$ cat src/rtl/apb_cmd_master.sv
`default_nettype none
// ============================================================================
// Module   : apb_cmd_master
// Purpose  : valid/ready command stream -> APB3 SETUP/ACCESS initiator with a
//            one-cycle response. Define APB_PREADY_EN for wait states + timeout.
// Revision : 1.0
// ============================================================================
module apb_cmd_master #(
   parameter int ADDR_W  = 32,
   parameter int DATA_W  = 32,
   parameter int TIMEOUT = 15
) (
   input  logic              clk,
   input  logic              rst_,
   input  logic              cmd_valid,
   output logic              cmd_ready,
   input  logic              cmd_write,
   input  logic [ADDR_W-1:0] cmd_addr,
   input  logic [DATA_W-1:0] cmd_wdata,
   output logic              rsp_valid,
   output logic              rsp_write,
   output logic [DATA_W-1:0] rsp_rdata,
   output logic              rsp_err,
   output logic              busy,
   output logic [ADDR_W-1:0] paddr_o,
   output logic [DATA_W-1:0] pwdata_o,
   output logic              pwrite_o,
   output logic              psel_o,
   output logic              penable_o,
   input  logic [DATA_W-1:0] prdata_i,
   input  logic              pready_i
);

   typedef enum logic [1:0] {
      IDLE   = 2'd0,
      SETUP  = 2'd1,
      ACCESS = 2'd2
   } state_t;

   state_t            state_q, state_d;
   logic [ADDR_W-1:0] paddr_q, paddr_d;
   logic [DATA_W-1:0] pwdata_q, pwdata_d;
   logic              pwrite_q, pwrite_d;
   logic              psel_q, psel_d;
   logic              penable_q, penable_d;
   logic              rsp_valid_q, rsp_valid_d;
   logic              rsp_write_q, rsp_write_d;
   logic [DATA_W-1:0] rsp_rdata_q, rsp_rdata_d;

   logic              done;
   logic              abort;
   logic              handshake;
   logic [1:0]        unused_addr_lsb;

   assign unused_addr_lsb = cmd_addr[1:0];

`ifdef APB_PREADY_EN
   localparam int               CNT_W    = $clog2(TIMEOUT + 1);
   localparam logic [CNT_W-1:0] CNT_LAST = CNT_W'(TIMEOUT - 1);

   logic [CNT_W-1:0] wait_cnt_q, wait_cnt_d;
   logic             rsp_err_q, rsp_err_d;

   assign done  = (state_q == ACCESS) && pready_i;
   // abort on the wait cycle that would bring the counter to TIMEOUT
   assign abort = (state_q == ACCESS) && !pready_i && (wait_cnt_q == CNT_LAST);

   always_comb begin
      wait_cnt_d = wait_cnt_q;
      rsp_err_d  = abort;
      if (state_q == SETUP) begin
         wait_cnt_d = '0;
      end else if ((state_q == ACCESS) && !pready_i) begin
         wait_cnt_d = wait_cnt_q + 1'b1;
      end
   end

   always_ff @(posedge clk or negedge rst_) begin
      if (!rst_) begin
         wait_cnt_q <= '0;
         rsp_err_q  <= 1'b0;
      end else begin
         wait_cnt_q <= wait_cnt_d;
         rsp_err_q  <= rsp_err_d;
      end
   end

   assign rsp_err = rsp_err_q;
`else
   logic unused_pready;

   assign unused_pready = pready_i;
   assign done          = (state_q == ACCESS);
   assign abort         = 1'b0;
   assign rsp_err       = 1'b0;
`endif

   assign cmd_ready = (state_q == IDLE) || done;
   assign handshake = cmd_valid && cmd_ready;

   always_comb begin
      state_d     = state_q;
      paddr_d     = paddr_q;
      pwdata_d    = pwdata_q;
      pwrite_d    = pwrite_q;
      psel_d      = psel_q;
      penable_d   = penable_q;
      rsp_valid_d = 1'b0;
      rsp_write_d = rsp_write_q;
      rsp_rdata_d = rsp_rdata_q;

      if (handshake) begin
         // slave decodes word addresses only
         paddr_d  = {cmd_addr[ADDR_W-1:2], 2'b00};
         pwdata_d = cmd_wdata;
         pwrite_d = cmd_write;
      end

      case (state_q)
         IDLE: begin
            if (handshake) begin
               state_d   = SETUP;
               psel_d    = 1'b1;
               penable_d = 1'b0;
            end
         end
         SETUP: begin
            state_d   = ACCESS;
            penable_d = 1'b1;
         end
         ACCESS: begin
            if (done || abort) begin
               rsp_valid_d = 1'b1;
               rsp_write_d = pwrite_q;
               if (abort) begin
                  rsp_rdata_d = '0;
               end else if (!pwrite_q) begin
                  rsp_rdata_d = prdata_i;
               end
               if (handshake) begin
                  state_d   = SETUP;
                  psel_d    = 1'b1;
                  penable_d = 1'b0;
               end else begin
                  state_d   = IDLE;
                  psel_d    = 1'b0;
                  penable_d = 1'b0;
               end
            end
         end
         default: begin
            state_d   = IDLE;
            psel_d    = 1'b0;
            penable_d = 1'b0;
         end
      endcase
   end

   always_ff @(posedge clk or negedge rst_) begin
      if (!rst_) begin
         state_q     <= IDLE;
         paddr_q     <= '0;
         pwdata_q    <= '0;
         pwrite_q    <= 1'b0;
         psel_q      <= 1'b0;
         penable_q   <= 1'b0;
         rsp_valid_q <= 1'b0;
         rsp_write_q <= 1'b0;
         rsp_rdata_q <= '0;
      end else begin
         state_q     <= state_d;
         paddr_q     <= paddr_d;
         pwdata_q    <= pwdata_d;
         pwrite_q    <= pwrite_d;
         psel_q      <= psel_d;
         penable_q   <= penable_d;
         rsp_valid_q <= rsp_valid_d;
         rsp_write_q <= rsp_write_d;
         rsp_rdata_q <= rsp_rdata_d;
      end
   end

   assign busy      = (state_q != IDLE);
   assign paddr_o   = paddr_q;
   assign pwdata_o  = pwdata_q;
   assign pwrite_o  = pwrite_q;
   assign psel_o    = psel_q;
   assign penable_o = penable_q;
   assign rsp_valid = rsp_valid_q;
   assign rsp_write = rsp_write_q;
   assign rsp_rdata = rsp_rdata_q;

endmodule
`default_nettype wire

$ cat config.mk
export PLATFORM = ihp-sg13g2
export DESIGN_NAME = apb_cmd_master
export DESIGN_NICKNAME = d
export VERILOG_FILES = /design/src/rtl/apb_cmd_master.sv
export SDC_FILE = /design/constraint.sdc
export NUM_CORES = 1
export LEC_CHECK = 0
export BUFFER_PORTS_ARGS = -buffer_cell sg13g2_buf_1
export CAP_MARGIN = 20
export CORE_ASPECT_RATIO = 0.6
export CORE_MARGIN = 20
export CORE_UTILIZATION = 40
export CTS_CLUSTER_SIZE = 8
export DETAILED_ROUTE_END_ITERATION = 16
export GPL_ROUTABILITY_DRIVEN = 0
export PLACE_DENSITY_LB_ADDON = 0.05
export SLEW_MARGIN = 10
export SYNTH_ARGS = -nofsm -noshare
export SYNTH_HDL_FRONTEND = slang
export SYNTH_SLANG_ARGS = --single-unit
export TNS_END_PERCENT = 10
$ cat constraint.sdc
create_clock -name clk -period 1 [get_ports clk]
set_input_delay 0.05 -clock clk [delete_from_list [all_inputs] [get_ports clk]]
set_output_delay 0.05 -clock clk [all_outputs]
set_load 0.005 [all_outputs]
$ cat ihp-sg13g2_excerpts/config.mk
# Excerpt of ihp-sg13g2/config.mk
# A value set with ?= is a default, which the design's own settings replace.
export DONT_USE_CELLS += \
sg13g2_lgcp_1 \
sg13g2_sighold \
sg13g2_slgcp_1 \
sg13g2_dfrbp_2
export IO_PLACER_V ?= Metal2
export IO_PLACER_H ?= Metal3
export CORE_MARGIN ?= 17.5
export PLACE_DENSITY ?= 0.65
export MIN_ROUTING_LAYER    ?= Metal2
export MAX_ROUTING_LAYER    ?= Metal5
$ cat ihp-sg13g2_excerpts/tech.lef
# Excerpt of ihp-sg13g2/lef/sg13g2_tech.lef
LAYER Metal1
  TYPE ROUTING ;
  DIRECTION HORIZONTAL ;
  PITCH 0.42 ;
  WIDTH 0.16 ;
END Metal1
LAYER Metal2
  TYPE ROUTING ;
  DIRECTION VERTICAL ;
  PITCH 0.48 ;
  WIDTH 0.20 ;
END Metal2
LAYER Metal3
  TYPE ROUTING ;
  DIRECTION HORIZONTAL ;
  PITCH 0.42 ;
  WIDTH 0.20 ;
END Metal3
LAYER Metal4
  TYPE ROUTING ;
  DIRECTION VERTICAL ;
  PITCH 0.48 ;
  WIDTH 0.20 ;
END Metal4
LAYER Metal5
  TYPE ROUTING ;
  DIRECTION HORIZONTAL ;
  PITCH 0.42 ;
  WIDTH 0.20 ;
END Metal5
# Excerpt of ihp-sg13g2/lef/sg13g2_stdcell.lef
SITE CoreSite
  CLASS CORE ;
  SIZE 0.48 BY 3.78 ;
END CoreSite
$ cat ihp-sg13g2_excerpts/setRC.tcl
# Excerpt of ihp-sg13g2/setRC.tcl
# Resistance in kohm and capacitance in pF, per um of wire. Final timing uses extracted values instead.
set_layer_rc -layer Metal2 -resistance 2.53519E-03 -capacitance 1.69121E-04
set_layer_rc -layer Metal3 -resistance 1.54329E-03 -capacitance 1.82832E-04
set_layer_rc -layer Metal4 -resistance 6.31424E-04 -capacitance 1.66454E-04
set_layer_rc -layer Metal5 -resistance 6.84051E-04 -capacitance 8.57431E-05
set_wire_rc -signal -resistance 2.07259E-03 -capacitance 1.73072E-04
set_wire_rc -clock -resistance 2.48603E-03 -capacitance 1.44812E-04
$ cat ihp-sg13g2_excerpts/cells.lib
/* Parts of the Liberty data used for synthesis and timing (excerpt, values as in the source).
   Cells: for some kinds of gate, the type with the most total area after synthesis of run 1. Some
   cells of the worst setup path after synthesis of run 1 are included. Delay tables are given for
   some arcs of that path, cut to the rows and columns near its slews and loads. Where several
   tables fit an arc's edges, the slowest sets its delay; tables that set no delay on this path are
   left out. Further tables are examples, with their first few index points only. Everything else is
   left out. */
/* ihp-sg13g2/lib/sg13g2_stdcell_typ_1p20V_25C.lib */
library (sg13g2_stdcell_typ_1p20V_25C) {
  delay_model : table_lookup;
  capacitive_load_unit (1,pf);
  leakage_power_unit : "1pW";
  time_unit : "1ns";
  voltage_unit : "1V";
  input_threshold_pct_fall : 50;
  input_threshold_pct_rise : 50;
  nom_temperature : 25;
  nom_voltage : 1.2;
  output_threshold_pct_fall : 50;
  output_threshold_pct_rise : 50;
  slew_lower_threshold_pct_fall : 20;
  slew_lower_threshold_pct_rise : 20;
  slew_upper_threshold_pct_fall : 80;
  slew_upper_threshold_pct_rise : 80;
  operating_conditions (sg13g2_stdcell_typ_1p20V_25C) {
    process : 1;
    temperature : 25;
    voltage : 1.2;
  }
  lu_table_template (TIMING_DELAY_7x7ds1) {
    variable_1 : input_net_transition;
    variable_2 : total_output_net_capacitance;
  }
  power_lut_template (passive_POWER_7x1ds1) {
    variable_1 : input_transition_time;
  }
  cell (sg13g2_buf_8) {
    area : 23.5872;
    cell_leakage_power : 692.69;
    pin (X) {
      direction : "output";
      function : "A";
      timing () {
        related_pin : "A";
        timing_sense : positive_unate;
        timing_type : combinational;
        cell_rise (TIMING_DELAY_7x7ds1) {
          index_1 ("0.0186, 0.0966, 0.174");
          index_2 ("0.001, 0.1872");
          values ( \
            "0.0558704, 0.128711", \
            "0.0936785, 0.167695", \
            "0.118276, 0.194256" \
          );
        }
      }
    }
    pin (A) {
      direction : "input";
      capacitance : 0.00856578;
    }
  }
  cell (sg13g2_dfrbpq_1) {
    area : 48.9888;
    cell_leakage_power : 510.516;
    pin (Q) {
      direction : "output";
      function : "IQ";
      timing () {
        related_pin : "CLK";
        timing_sense : non_unate;
        timing_type : rising_edge;
        cell_rise (TIMING_DELAY_7x7ds1) {
          index_1 ("0.0186, 0.0966");
          index_2 ("0.001, 0.0234");
          values ( \
            "0.156312, 0.221556", \
            "0.193883, 0.259702" \
          );
        }
      }
    }
    pin (CLK) {
      direction : "input";
      capacitance : 0.00276968;
      internal_power () {
        rise_power (passive_POWER_7x1ds1) {
          index_1 ("0.0186, 0.0966");
          values ( \
            "0.0110468, 0.0106605" \
          );
        }
      }
    }
    pin (D) {
      direction : "input";
      capacitance : 0.00141962;
    }
    pin (RESET_B) {
      direction : "input";
      capacitance : 0.00508666;
    }
    ff (IQ,IQN) {
      clear : "RESET_B'";
      clocked_on : "CLK";
      next_state : "D";
    }
  }
  cell (sg13g2_inv_1) {
    area : 5.4432;
    cell_leakage_power : 63.0032;
    pin (Y) {
      direction : "output";
      function : "!(A)";
    }
    pin (A) {
      direction : "input";
      capacitance : 0.00286745;
    }
  }
  cell (sg13g2_mux2_1) {
    area : 18.144;
    cell_leakage_power : 246.339;
    pin (X) {
      direction : "output";
      function : "(!S*A0)+(S*A1)";
      timing () {
        related_pin : "S";
        timing_sense : negative_unate;
        timing_type : combinational;
        when : "(A0 * !A1)";
        cell_fall (TIMING_DELAY_7x7ds1) {
          index_1 ("0.0186, 0.0966");
          index_2 ("0.001, 0.0234, 0.039");
          values ( \
            "0.138607, 0.204684, 0.240811", \
            "0.171992, 0.237997, 0.274246" \
          );
        }
      }
    }
    pin (A0) {
      direction : "input";
      capacitance : 0.00278055;
    }
    pin (A1) {
      direction : "input";
      capacitance : 0.00288461;
    }
    pin (S) {
      direction : "input";
      capacitance : 0.00505031;
    }
  }
  cell (sg13g2_nand2b_2) {
    area : 14.5152;
    pin (Y) {
      direction : "output";
      function : "!(!A_N*B)";
      timing () {
        related_pin : "B";
        timing_sense : negative_unate;
        timing_type : combinational;
        cell_fall (TIMING_DELAY_7x7ds1) {
          index_1 ("0.0186, 0.0966");
          index_2 ("0.001, 0.0468, 0.078");
          values ( \
            "0.0274965, 0.129096, 0.195818", \
            "0.0485484, 0.170376, 0.237851" \
          );
        }
      }
    }
    pin (A_N) {
      direction : "input";
      capacitance : 0.00219968;
    }
    pin (B) {
      direction : "input";
      capacitance : 0.00561566;
    }
  }
  cell (sg13g2_nor2_2) {
    area : 10.8864;
    pin (Y) {
      direction : "output";
      function : "!(A+B)";
      timing () {
        related_pin : "B";
        timing_sense : negative_unate;
        timing_type : combinational;
        cell_rise (TIMING_DELAY_7x7ds1) {
          index_1 ("0.0186, 0.0966");
          index_2 ("0.001, 0.0234, 0.039, 0.0648");
          values ( \
            "0.0310609, 0.0993172, 0.144975, 0.219761", \
            "0.0515849, 0.133242, 0.179925, 0.255235" \
          );
        }
      }
    }
    pin (A) {
      direction : "input";
      capacitance : 0.00580332;
    }
    pin (B) {
      direction : "input";
      capacitance : 0.00560432;
    }
  }
}
======== Cells and area after synthesis of run 1, for the excerpt's cell types ========
instances and area
  cell             number  area of all instances (um^2)
  dfrbpq_1         100     4,898.9
  mux2_1           93      1,687.4
  buf_8            9       212.3
  inv_1            3       16.3
  nand2b_2         1       14.5
  nor2_2           1       10.9
  other types (8)  12      134.3
  total            219     6,974.6

======== Worst setup path after synthesis of run 1, arc by arc ========
OpenSTA, ideal clock, no wires.
launch
  path type ............................... register -> register
  clock arrival at the launching flip-flop .. 0.0000 ns
arcs
  cell      arc       transitions   slew at the input (ns)  output load (pF)  arc delay (ns)
  dfrbpq_1  CLK -> Q  rise -> rise  0.0000                  0.0196            0.2015
  nand2b_2  B -> Y    rise -> fall  0.0887                  0.0133            0.0785
  nor2_2    B -> Y    fall -> rise  0.0628                  0.0363            0.1568
  buf_8     A -> X    rise -> rise  0.1673                  0.0510            0.1365
  mux2_1    S -> X    rise -> fall  0.0446                  0.0014            0.1510
end of the path
  arrival ................................. 0.7243 ns
  required time ........................... 0.8783 ns
  slack ................................... 0.1540 ns

==> results list, run 1 <==
- Clock transition at path regs: 30 ps
- Portion of total power attributed to sequential cells: 0.558
- For this run, the slowest stage of the critical path takes 180 ps.
* Worst hold slack after final layout: 210 ps
- Measured along the x axis, the die boundary spans 210 um.
* Number of nets in the layout: 661
* Post-layout min period: 911 ps
* # rows: 26
- Of the post-synthesis cell area, the dominant cell type holds 0.702.
* Worst Setup End Kind: register
- Port buffering added 198 buffers.
* Largest net degree at the start of global routing: 17
* Number of levels the H-tree was split into: 4
* Post-DRT Antenna Nets: 0
* DRT Pass-1 Iters: 4
- Via count of the first global-routing pass: 3475
* Combinational share of power: 0.141
* Initial DRC Count: 135
- Power density over the cells: 1070 nW/um2
- After detailed routing, the average wire length per cell comes to 32.5 um.
- Summing every instance area after synthesis gives 6970 um2.
* TritonCTS Buffers: 17
- For the worst setup path, the data required time is 1170 ps.
- Tracing the worst setup path back leads to its startpoint at state_q[0]$_DFFE_PN0P_.
- The max-slew violation count is 0.
- Critical-path top delay cell: sg13g2_dfrbpq_1
* Leading post-synthesis cells by cell area: sg13g2_dfrbpq_1 70%, sg13g2_mux2_1 24%, sg13g2_buf_8 3.0%, sg13g2_mux2_2 0.86%, sg13g2_buf_1 0.31%
- Number of max-cap violations: 0
- Internal power comes to 9.92 mW.
- Number of max-fanout violations in the final report: 1
- Following the worst setup path forward leads to its endpoint at rsp_rdata[11]$_DFFE_PN0P_.
- Summed over all layers, the routed wires come to 18.5 mm.
* Post-route fraction of the period consumed by the critical path: 0.911
- The tightest min-delay check is of the input pin to asynchronous set/reset pin type.
* Register bit count reported by yosys: 100
- Clock network fraction of total power: 0.301
* Total power: 12.0 mW
- Count of endpoints failing setup in the final report: 0
* Switching power of the nets: 2.11 mW
- STA classifies the critical path startpoint as a register.
- Distinct cell type count of the synthesized netlist: 14
- Final Hold Violating Endpoints: 0
* Synthesis warning total: 1
* Number of well taps: 0
- Cells after Synth: 219
- Initial core utilization: 0.418
* Main synth FF type: sg13g2_dfrbpq_1
* Fillers: 707
- Transition time at the pin with the least slew margin: 228 ps
* GR Overflow Total: 0
- The analysis attributes to cell leakage a power of 463 nW.
- Sequential-to-total area share from yosys stat: 0.702
- Using the TritonRoute via totals, the vias-per-cell ratio works out to 5.28.
- P&R area growth vs syn: 60.7%
- Among all cell types in the netlist, the one instantiated most often is sg13g2_dfrbpq_1.
* Via count of the routed design: 3011
- The biggest area contributor in the post-synthesis netlist is sg13g2_dfrbpq_1.
* Data arrival time of the worst path: 1090 ps
- Number of antenna diodes: 0
* Total Die Area: 29900 um2
- Placed cell area: 8810 um2
- Measured against its own limit, the worst slew margin works out to 0.909.
- Setup repair after global routing left no endpoint under its margin.
- The run finished, with violations left.
* Root buffer selected by CTS: sg13g2_buf_8
- For this design, the sink count on the clock tree is 100.
- In this run the count of I/O pins placed on the die edge is 205.
- Counting cells, the worst reg-to-reg path comes to 5.
- Global-route usage over all layers: 0.0843
* Share of post-route cells with drive strength above 1: 0.0930
- Worst setup slack for register-to-register paths: 90 ps
- The floorplan step set the die height to 142 um.
- Worst setup path category: register to register
- Clk buf depth: 2
- Violations in the final reports: max-fanout violations
- Timing would allow up to 1100 MHz.
- Setup total negative slack on the finished layout was measured at 0 ps.
- Post-route standard cell area excluding fillers: 11200 um2
* Post-CTS repair timing setup buffer count: 0
* CTS tree: done
- In this run the worst path has a maximum fanout of 6.
- Placeable core region: 16700 um2
* Worst-Skew Late Latency: 290 ps
- Sorting the synthesized cells by how often they occur yields 100 x sg13g2_dfrbpq_1, 93 x sg13g2_mux2_1, 9 x sg13g2_buf_8.
- In the routed design, unresolved DRC markers number 0.
- The number of antenna violations at the first check in global routing was 0.
- The startpoint identified for the worst register-to-register timing path is state_q[0]$_DFFE_PN0P_.
- Dividing the synthesized area by the synthesized cell count gives 31.8 um2.
- Worst clock skew on the final layout: 4.36 ps
- Across the VDD grid, the largest voltage drop is 7.50 mV.
* Cells traversed along the worst timing path: nand2b_2 > nor2_2 > buf_8 > buf_1 > mux2_1
- Post-DP HPWL: 13.1 mm
- The worst register-to-register path ends at rsp_rdata[11]$_DFFE_PN0P_.
* First-pass GRT wire length: 27.4 mm
* Switching share of total power: 0.176
## cell type report
| cell class | count | area (um2) | area share |
|---|---|---|---|
| tie cells | 3 | 21.8 | 0.00194 |
| repair buffers | 332 | 3630 | 0.324 |
| multi-input cells | 102 | 1810 | 0.162 |
| clock inverters | 12 | 65.3 | 0.00583 |
| inverters | 4 | 27.2 | 0.00243 |
| clock buffers | 17 | 749 | 0.0669 |
| flip-flops and latches | 100 | 4900 | 0.437 |
## critical path, delay by kind of cell, from the launching register on
kind / cells / cell delay, ps
buf+inv: 2 / 230
simple gates: 2 / 210
flops: 1 / 180
mux: 1 / 180
## cells in the final DEF (no fill, tap or decap), drive strengths merged
cell,Yosys,final
inv,4,16
dfrbpq,100,100
mux2,96,96
dlygate4sd3,0,96
buf,12,253
or2,1,1
nor2,2,2
o21ai,1,1
tielo,1,3
nand2,1,1
nand2b,1,1
## cell families after synthesis
family,after synthesis,share of synthesized area
AOI/OAI and AO/OA,1,0.00130
buffers and inverters,16,0.0375
DFF,100,0.702
muxes,96,0.251
other,1,0.00104
and+or+nand+nor,5,0.00728
## power by group through the flow
stage | clock, mW | sequential [mW] | combinational (mW)
after floorplan | 0 | 6.71 | 0.602
after global placement | 0 | 6.72 | 1.45
after detailed placement | 0 | 6.73 | 1.46
after CTS | 3.66 | 6.70 | 1.70
after global routing | 3.82 | 6.78 | 1.86
final | 3.62 | 6.71 | 1.70
## sequential cells by signal (all words and copies together), names as in the netlist
name	count
paddr_o	30
rsp_rdata	32
psel_o	1
rsp_write	1
pwdata_o	32
pwrite_o	1
state_q	1
rsp_valid	1
penable_o	1
## worst min-delay path by stage
stage                                     endpoint  cells past startpoint  slack (ps)
final                     rsp_rdata[4]$_DFFE_PN0P_                      2         210
after global routing       pwdata_o[1]$_DFFE_PN0P_                      2         230
after CTS                  pwdata_o[1]$_DFFE_PN0P_                      2         220
after detailed placement  pwdata_o[19]$_DFFE_PN0P_                      2         240
after global placement    pwdata_o[25]$_DFFE_PN0P_                      2         240
after floorplan            paddr_o[10]$_DFFE_PN0P_                      0         150
## routing by layer
metal	global-route usage	wire, um	up-vias
Metal5	0	0	-
Metal3	0.131	8230	55
Metal4	0.00598	530	0
Metal1	-	-	1539
Metal2	0.212	9740	1417
## what timing repair did
action	CTS	global route
endpoints found under the setup margin	0	23
gates resized for setup	0	3
hold buffers	96	0
hold endpoints to repair	96	0
## per-stage QoR
step	util	setup slack (ps)	cells
floorplan	-	154	221
global placement	0.527	28.9	444
detailed placement	0.528	11.0	445
CTS	0.670	5.66	570
global route	0.671	47.0	570
finish	0.671	88.7	570
Note: power is estimated with default switching activity, not from simulation.
==> run 2, diff against run 1 <==
CTS_BUF_LIST = sg13g2_buf_4 sg13g2_buf_8   (was not set)
==> results list, run 2 (synthesis results as in run 1) <==
* Worst setup path category: register to register (unchanged)
- Most frequent standard cell in the layout excluding fill and tap cells: sg13g2_buf_1 (unchanged)
- Post-route standard cell area excluding fillers: 10000 um2 (was 11200 um2)
- Largest delay share family, worst path: buffers and inverters (unchanged)
- The maximum clock frequency came to 1060 MHz (was 1100 MHz).
* Post-layout min period: 946 ps (was 911 ps)
- Vias per inst: 5.11 (was 5.28)
- # rows: 26 (unchanged)
- Count of endpoints failing setup in the final report: 0 (unchanged)
* Area used by sequential logic in the layout: 4900 um2 (unchanged)
* Cell-internal power: 8.65 mW (was 9.92 mW)
- Critical-path top delay cell: sg13g2_dfrbpq_1 (unchanged)
* Via count of the routed design: 2654 (was 3011)
* Clock network fraction of total power: 0.215 (was 0.301)
- Final Hold Violating Endpoints: 0 (unchanged)
- Worst-Skew Late Latency: 230 ps (was 290 ps)
* Vertical die dimension: 142 um (unchanged)
- Clock transition at path regs: 30 ps (about the same)
- The overall routed net length is 16.5 mm (was 18.5 mm).
* First-pass GRT wire length: 23.8 mm (was 27.4 mm)
- The slew of the pin with the lowest slew margin came to 228 ps (about the same).
- Largest net degree at the start of global routing: 17 (unchanged)
* Post-CTS repair timing setup buffer count: 0 (unchanged)
* CTS tree: done (unchanged)
- The net switching power figure is 1.82 mW (was 2.11 mW).
- Cells traversed along the worst timing path: inv_1 > nand2_1 > inv_4 > buf_8 > buf_1 > mux2_1 (was nand2b_2 > nor2_2 > buf_8 > buf_1 > mux2_1)
- Final core occ: 0.600 (was 0.671)
- Delay of the slowest cell on the worst path: 180 ps (about the same)
- Root buffer selected by CTS: sg13g2_buf_8 (unchanged)
* Number of antenna violations at the first check in global routing: 0 (unchanged)
* Total Die Area: 29900 um2 (unchanged)
- The routed length on Metal3 was 7.81 mm (was 8.23 mm).
- The average routed wire per standard cell came to 31.8 um (was 32.5 um).
- The buffer depth of the longest clock path came to 2 (unchanged).
- The total of fill cells in the finished design was 814 (was 707).
* Area of the multi-input gates: 1810 um2 (about the same)
- Leading cell types in the layout, fill and taps excluded: 208 x sg13g2_buf_1, 100 x sg13g2_dfrbpq_1, 93 x sg13g2_mux2_1, 45 x sg13g2_dlygate4sd3_1, 31 x sg13g2_buf_8 (was 208 x sg13g2_buf_1, 100 x sg13g2_dfrbpq_1, 96 x sg13g2_dlygate4sd3_1, 93 x sg13g2_mux2_1, 18 x sg13g2_buf_16).
* Crit path required time: 1110 ps (was 1170 ps)
- The number of max-fanout violations in the final report was 1 (unchanged).
* GR Overflow Total: 0 (unchanged)
- Post-route fraction of the period consumed by the critical path: 0.946 (was 0.911)
- The count of inserted antenna diode cells was 0 (unchanged).
- Violations in the final reports: max-fanout violations (unchanged).
* Total DRC errors in the routed layout: 0 (unchanged)
* TritonCTS Buffers: 17 (unchanged)
* Clk sink count: 100 (unchanged)
- Outcome: finished with violations (unchanged).
* Metal4 Routed Length: 128 um (was 530 um)
- The HPWL after detailed placement was 13.1 mm (unchanged).
- Number of well taps: 0 (unchanged)
- Routed length on Metal2: 8.55 mm (was 9.74 mm)
- The setup skew after layout is 2.53 ps (was 4.36 ps).
* Static leakage: 502 nW (was 463 nW)
- The floorplan core area came to 16700 um2 (unchanged).
- The area growth from synthesis to final layout came to 43.7% (was 60.7%).
- Max-slew violations: 0 (unchanged)
- Post-DRT Antenna Nets: 0 (unchanged)
* Combinational share of power: 0.147 (was 0.141)
- The number of optimization iterations in the first detailed-route pass was 4 (unchanged).
- Horizontal extent of the die: 210 um (unchanged)
* Data arrival time of the worst path: 1060 ps (was 1090 ps)
* Headroom to the max-slew limit: 0.909 (about the same)
- The power density over cell area was 1040 nW/um2 (was 1070 nW/um2).
- The kind of start point of the critical path is a register (unchanged).
* Share of post-route cells with drive strength above 1: 0.100 (was 0.0930)
- The CTS H-tree depth is 4 (unchanged).
* Switching share of total power: 0.174 (was 0.176)
* Initial DRC Count: 100 (was 135)
- Boundary Pins: 205 (unchanged)
* Placed cell area: 8810 um2 (unchanged)
- The effective utilization at floorplan came to 0.418 (unchanged).
* Worst-path fanout max: 8 (was 6)
* Port bufs: 198 (unchanged)
- Number of buffers and inverters on the critical path: 4 (was 2)
- Global-route usage over all layers: 0.0731 (was 0.0843)
- The maximum vdd ir drop was 5.88 mV (was 7.50 mV).
- The classification of the worst-slack hold path is input pin to register (was input pin to asynchronous set/reset pin).
- The max capacitance violation total came to 0 (unchanged).
* Total power: 10.5 mW (was 12.0 mW)
- The net count of the finished layout came to 610 (was 661).
* Portion of total power attributed to sequential cells: 0.638 (was 0.558)
- Via count of the first global-routing pass: 3112 (was 3475)
- The kind of end point of the critical path was a register (unchanged).
[run 2: cell count changes in the layout (fill, tap and decap cells not counted), sizes merged]
cell / previous run / this run
dlygate4sd3: 96 / 45
[run 2: path summary, 6_finish.rpt]
kind | slack [ps] | from | endpoint | cells past startpoint
min in group asynchronous | 280 | rst_ | paddr_o[10]$_DFFE_PN0P_ | 2
worst min register to register | 290 | penable_o$_DFFE_PN0P_ | rsp_valid$_DFF_PN0_ | 2
worst min-delay path | 10 | cmd_addr[29] | paddr_o[29]$_DFFE_PN0P_ | 2
worst max-delay path | 50 | state_q[0]$_DFFE_PN0P_ | pwdata_o[27]$_DFFE_PN0P_ | 6
worst max register to register | 50 | state_q[0]$_DFFE_PN0P_ | pwdata_o[27]$_DFFE_PN0P_ | 6
max in group asynchronous | 420 | rst_ | paddr_o[12]$_DFFE_PN0P_ | 4
[run 2: layout make-up]
class,instances,share of cell area
timing repair buffer,281,0.280
sequential,100,0.489
clock buffer,17,0.0400
clock inverter,12,0.00652
inverter,4,0.00272
tie,3,0.00217
multi-input combinational,102,0.180
[run 2: timing repair]
item | 4_1_cts | 5_1_grt
pin swaps | 0 | 0
setup endpoints to repair | 2 | 26
hold endpoints to repair | 26 | 19
hold buffers | 26 | 19
resized for setup | 0 | 2
gates cloned | 0 | 0
[run 2: power groups by stage]
stage	logic (mW)	registers, mW	clock network [mW]
final	1.53	6.68	2.25
after CTS	1.53	6.69	2.31
after global placement	1.45	6.72	0
after global routing	1.69	6.76	2.44
after detailed placement	1.46	6.73	0
after floorplan	0.602	6.71	0
[run 2: per-stage QoR]
stage / std cells / setup TNS (ps) / hold slack [ps] / worst slack, ps
after floorplan: 221 / 0 / 147 / 154
after global placement: 444 / 0 / 238 / 28.9
after detailed placement: 445 / 0 / 241 / 11.0
after CTS: 500 / -3.38 / 0.433 / -3.17
after global routing: 519 / -1.33 / 0.0313 / -1.33
final: 519 / 0 / 10.9 / 54.4
[run 2: worst reg2reg max path, stage by stage, from the launching register on]
cell and delay [ps]:
sg13g2_dfrbpq_1 180, sg13g2_inv_1 40, sg13g2_nand2_1 110, sg13g2_inv_4 100, sg13g2_buf_8 110, sg13g2_buf_1 110
sg13g2_mux2_1 170
[run 2: routing by layer]
layer	global-route usage	share of wire	vias up
Metal1	-	-	1433
Metal2	0.170	0.52	1207
Metal3	0.126	0.47	14
Metal4	0.00199	0.0078	0
Metal5	0	0	-
==> run 3, diff against run 2 <==
GPL_TIMING_DRIVEN = 0   (was not set)
==> results list, run 3 (synthesis results as in run 1) <==
* Setup_tns: 0 ps (unchanged)
* Worst hold path depth: 2 (unchanged)
- The number of max-fanout violations in the final report came to 1 (unchanged).
- The area growth from synthesis to final layout came to 51.8% (was 43.7%).
- The detailed-route DRC error count is 0 (unchanged).
- The via-per-instance ratio came to 5.17 (was 5.11).
- Outcome: finished with violations (unchanged)
* Via count of the routed design: 2895 (was 2654)
* Vertical die dimension: 142 um (unchanged)
- The required time at the worst-slack endpoint came to 1110 ps (about the same).
- Cells traversed along the worst timing path: nand2b_2 > nor2_2 > buf_2 > buf_8 > buf_4 > mux2_1 (was inv_1 > nand2_1 > inv_4 > buf_8 > buf_1 > mux2_1).
- The slew of the pin with the lowest slew margin is 240 ps (was 228 ps).
- Count of endpoints failing setup in the final report: 0 (unchanged)
- Clock transition at path regs: 30 ps (about the same)
- The average routed wire per standard cell came to 31.1 um (was 31.8 um).
- Number of nets in the layout: 651 (was 610)
- Worst-path fanout max: 8 (unchanged)
* Clk buf depth: 2 (unchanged)
- Critical-path top delay cell: sg13g2_dfrbpq_1 (unchanged)
- Horizontal extent of the die: 210 um (unchanged)
* Initial DRC Count: 100 (unchanged)
- Post-route fraction of the period consumed by the critical path: 0.962 (was 0.946)
- The power density over cell area came to 1000 nW/um2 (was 1040 nW/um2).
- The max-slew violation count came to 0 (unchanged).
- Total Die Area: 29900 um2 (unchanged)
* Worst setup path category: register to register (unchanged)
- The number of cell rows was 26 (unchanged).
* First-pass GRT wire length: 24.3 mm (was 23.8 mm)
* Post-DRT Antenna Nets: 0 (unchanged)
* Port bufs: 198 (unchanged)
- Static leakage: 483 nW (was 502 nW)
- The kind of end point of the critical path was a register (unchanged).
- Number of buffers and inverters on the critical path: 3 (was 4)
* Post-route standard cell area excluding fillers: 10600 um2 (was 10000 um2)
- Worst-Skew Late Latency: 230 ps (about the same)
* Wire length on Metal3: 8.16 mm (was 7.81 mm)
* Global-route usage over all layers: 0.0757 (was 0.0731)
- Worst-case reg-to-reg path depth: 6 (unchanged)
* Leading cell types in the layout, fill and taps excluded: 221 x sg13g2_buf_1, 99 x sg13g2_dfrbpq_1, 93 x sg13g2_mux2_1, 80 x sg13g2_dlygate4sd3_1, 34 x sg13g2_buf_8 (was 208 x sg13g2_buf_1, 100 x sg13g2_dfrbpq_1, 93 x sg13g2_mux2_1, 45 x sg13g2_dlygate4sd3_1, 31 x sg13g2_buf_8)
- Number of antenna violations at the first check in global routing: 0 (unchanged)
- The classification of the worst-slack hold path is input pin to register (unchanged).
* Data arrival time of the worst path: 1070 ps (was 1060 ps)
- The most common cell after layout, fill and taps aside is sg13g2_buf_1 (unchanged).
- Worst-case vdd ir drop: 7.69 mV (was 5.88 mV)
- The startpoint of the most critical register-to-register path is state_q[0]$_DFFE_PN0P_ (unchanged).
* Placeable core region: 16700 um2 (unchanged)
* Root buffer selected by CTS: sg13g2_buf_8 (unchanged)
- The maximum number of pins on one net before global-route repair came to 17 (unchanged).
- The cell area reported after detailed placement is 8620 um2 (was 8810 um2).
- The maximum clock frequency was 1040 MHz (was 1060 MHz).
- The total of fill cells in the finished design came to 760 (was 814).
* Clk sink count: 100 (unchanged)
* Post-layout min period: 962 ps (was 946 ps)
- The kind of start point of the critical path is a register (unchanged).
* Initial core utilization: 0.418 (unchanged)
* Routed length on Metal2: 9.07 mm (was 8.55 mm)
- Number of antenna diodes: 0 (unchanged)
- Post-DP HPWL: 13.0 mm (was 13.1 mm)
- Number of well taps: 0 (unchanged)
* Headroom to the max-slew limit: 0.904 (was 0.909)
- Worst Hold End: pwdata_o[3]$_DFFE_PN0P_ (was paddr_o[29]$_DFFE_PN0P_)
- Final Hold Violating Endpoints: 0 (unchanged)
* Number of levels the H-tree was split into: 4 (unchanged)
* Crit Reg-Reg Endpoint: rsp_rdata[17]$_DFFE_PN0P_ (was pwdata_o[27]$_DFFE_PN0P_)
- The overall routed net length came to 17.4 mm (was 16.5 mm).
* Worst setup slack for register-to-register paths: 40 ps (was 50 ps)
- Number of max-cap violations: 0 (unchanged)
- The number of buffers created by CTS was 17 (unchanged).
- The number of optimization iterations in the first detailed-route pass was 4 (unchanged).
- Worst clock skew on the final layout: 2.39 ps (was 2.53 ps)
* CTS tree: done (unchanged)
- The cell type group with the largest total delay on the critical path is buffers and inverters (unchanged).
- The delay of the slowest cell on the worst path was 190 ps (was 180 ps).
- The fraction of layout cells with a size suffix above 1 was 0.0839 (was 0.100).
- The total length of routed Metal4 wires came to 205 um (was 128 um).
- Boundary Pins: 205 (unchanged)
- The via count of the first global-routing pass was 3190 (was 3112).
- The total congestion overflow is 0 (unchanged).
- Violations in the final reports: max-fanout violations (unchanged)
- The start point of the worst min-delay path is cmd_wdata[3] (was cmd_addr[29]).
[run 3: cell count changes in the layout (fill, tap and decap cells not counted), sizes merged]
cell         previous run  this run
buf                   253       259
dlygate4sd3            45        80
[run 3: metal layers]
layer	vias to the layer above	part of all wire	global-route usage
Metal3	25	0.47	0.131
Metal5	-	0	0
Metal2	1352	0.52	0.178
Metal1	1518	-	-
Metal4	0	0.012	0
[run 3: timing repair]
item	in CTS	in global routing
setup buffers	3	2
hold buffers	53	27
endpoints found under the setup margin	84	66
resized for setup	19	11
cloned	0	0
endpoints found under the hold margin	53	27
pin swaps	1	0
[run 3: report_power, final]
group	internal, mW	total [mW]	switching, mW
clock	1.28	2.26	0.986
combinational	1.03	1.64	0.615
sequential	6.42	6.68	0.257
[run 3: how the worst max path moves through the flow]
stage                            from                   endpoint  depth (start not counted)
6_report       state_q[0]$_DFFE_PN0P_  rsp_rdata[17]$_DFFE_PN0P_                          6
5_1_grt        state_q[0]$_DFFE_PN0P_  rsp_rdata[17]$_DFFE_PN0P_                          6
4_1_cts        state_q[0]$_DFFE_PN0P_  rsp_rdata[29]$_DFFE_PN0P_                          6
3_5_place_dp   state_q[0]$_DFFE_PN0P_    paddr_o[27]$_DFFE_PN0P_                          7
3_3_place_gp                     rst_  rsp_rdata[24]$_DFFE_PN0P_                          1
2_1_floorplan   penable_o$_DFFE_PN0P_  rsp_rdata[10]$_DFFE_PN0P_                          4
[run 3: layout make-up]
type,count,area [um2],area share
inverter,4,27.2,0.00257
tie,3,21.8,0.00206
buffer,12,234,0.0221
clock buffer,17,401,0.0379
clock inverter,12,65.3,0.00617
sequential,100,4900,0.463
multi-input combinational,102,1810,0.171
timing repair buffer,310,3120,0.295
[run 3: through the flow]
stage | utilization | instances | setup slack (ps) | hold slack, ps | total power, mW
floorplan | - | 221 | 154 | 147 | 7.31
global placement | 0.505 | 419 | -1700 | 237 | 8.13
detailed placement | 0.516 | 446 | -420 | 239 | 8.12
CTS | 0.602 | 531 | -17.3 | 0.0290 | 10.5
global route | 0.634 | 560 | -10.4 | -1.14 | 11.0
finish | 0.634 | 560 | 37.9 | 11.7 | 10.6
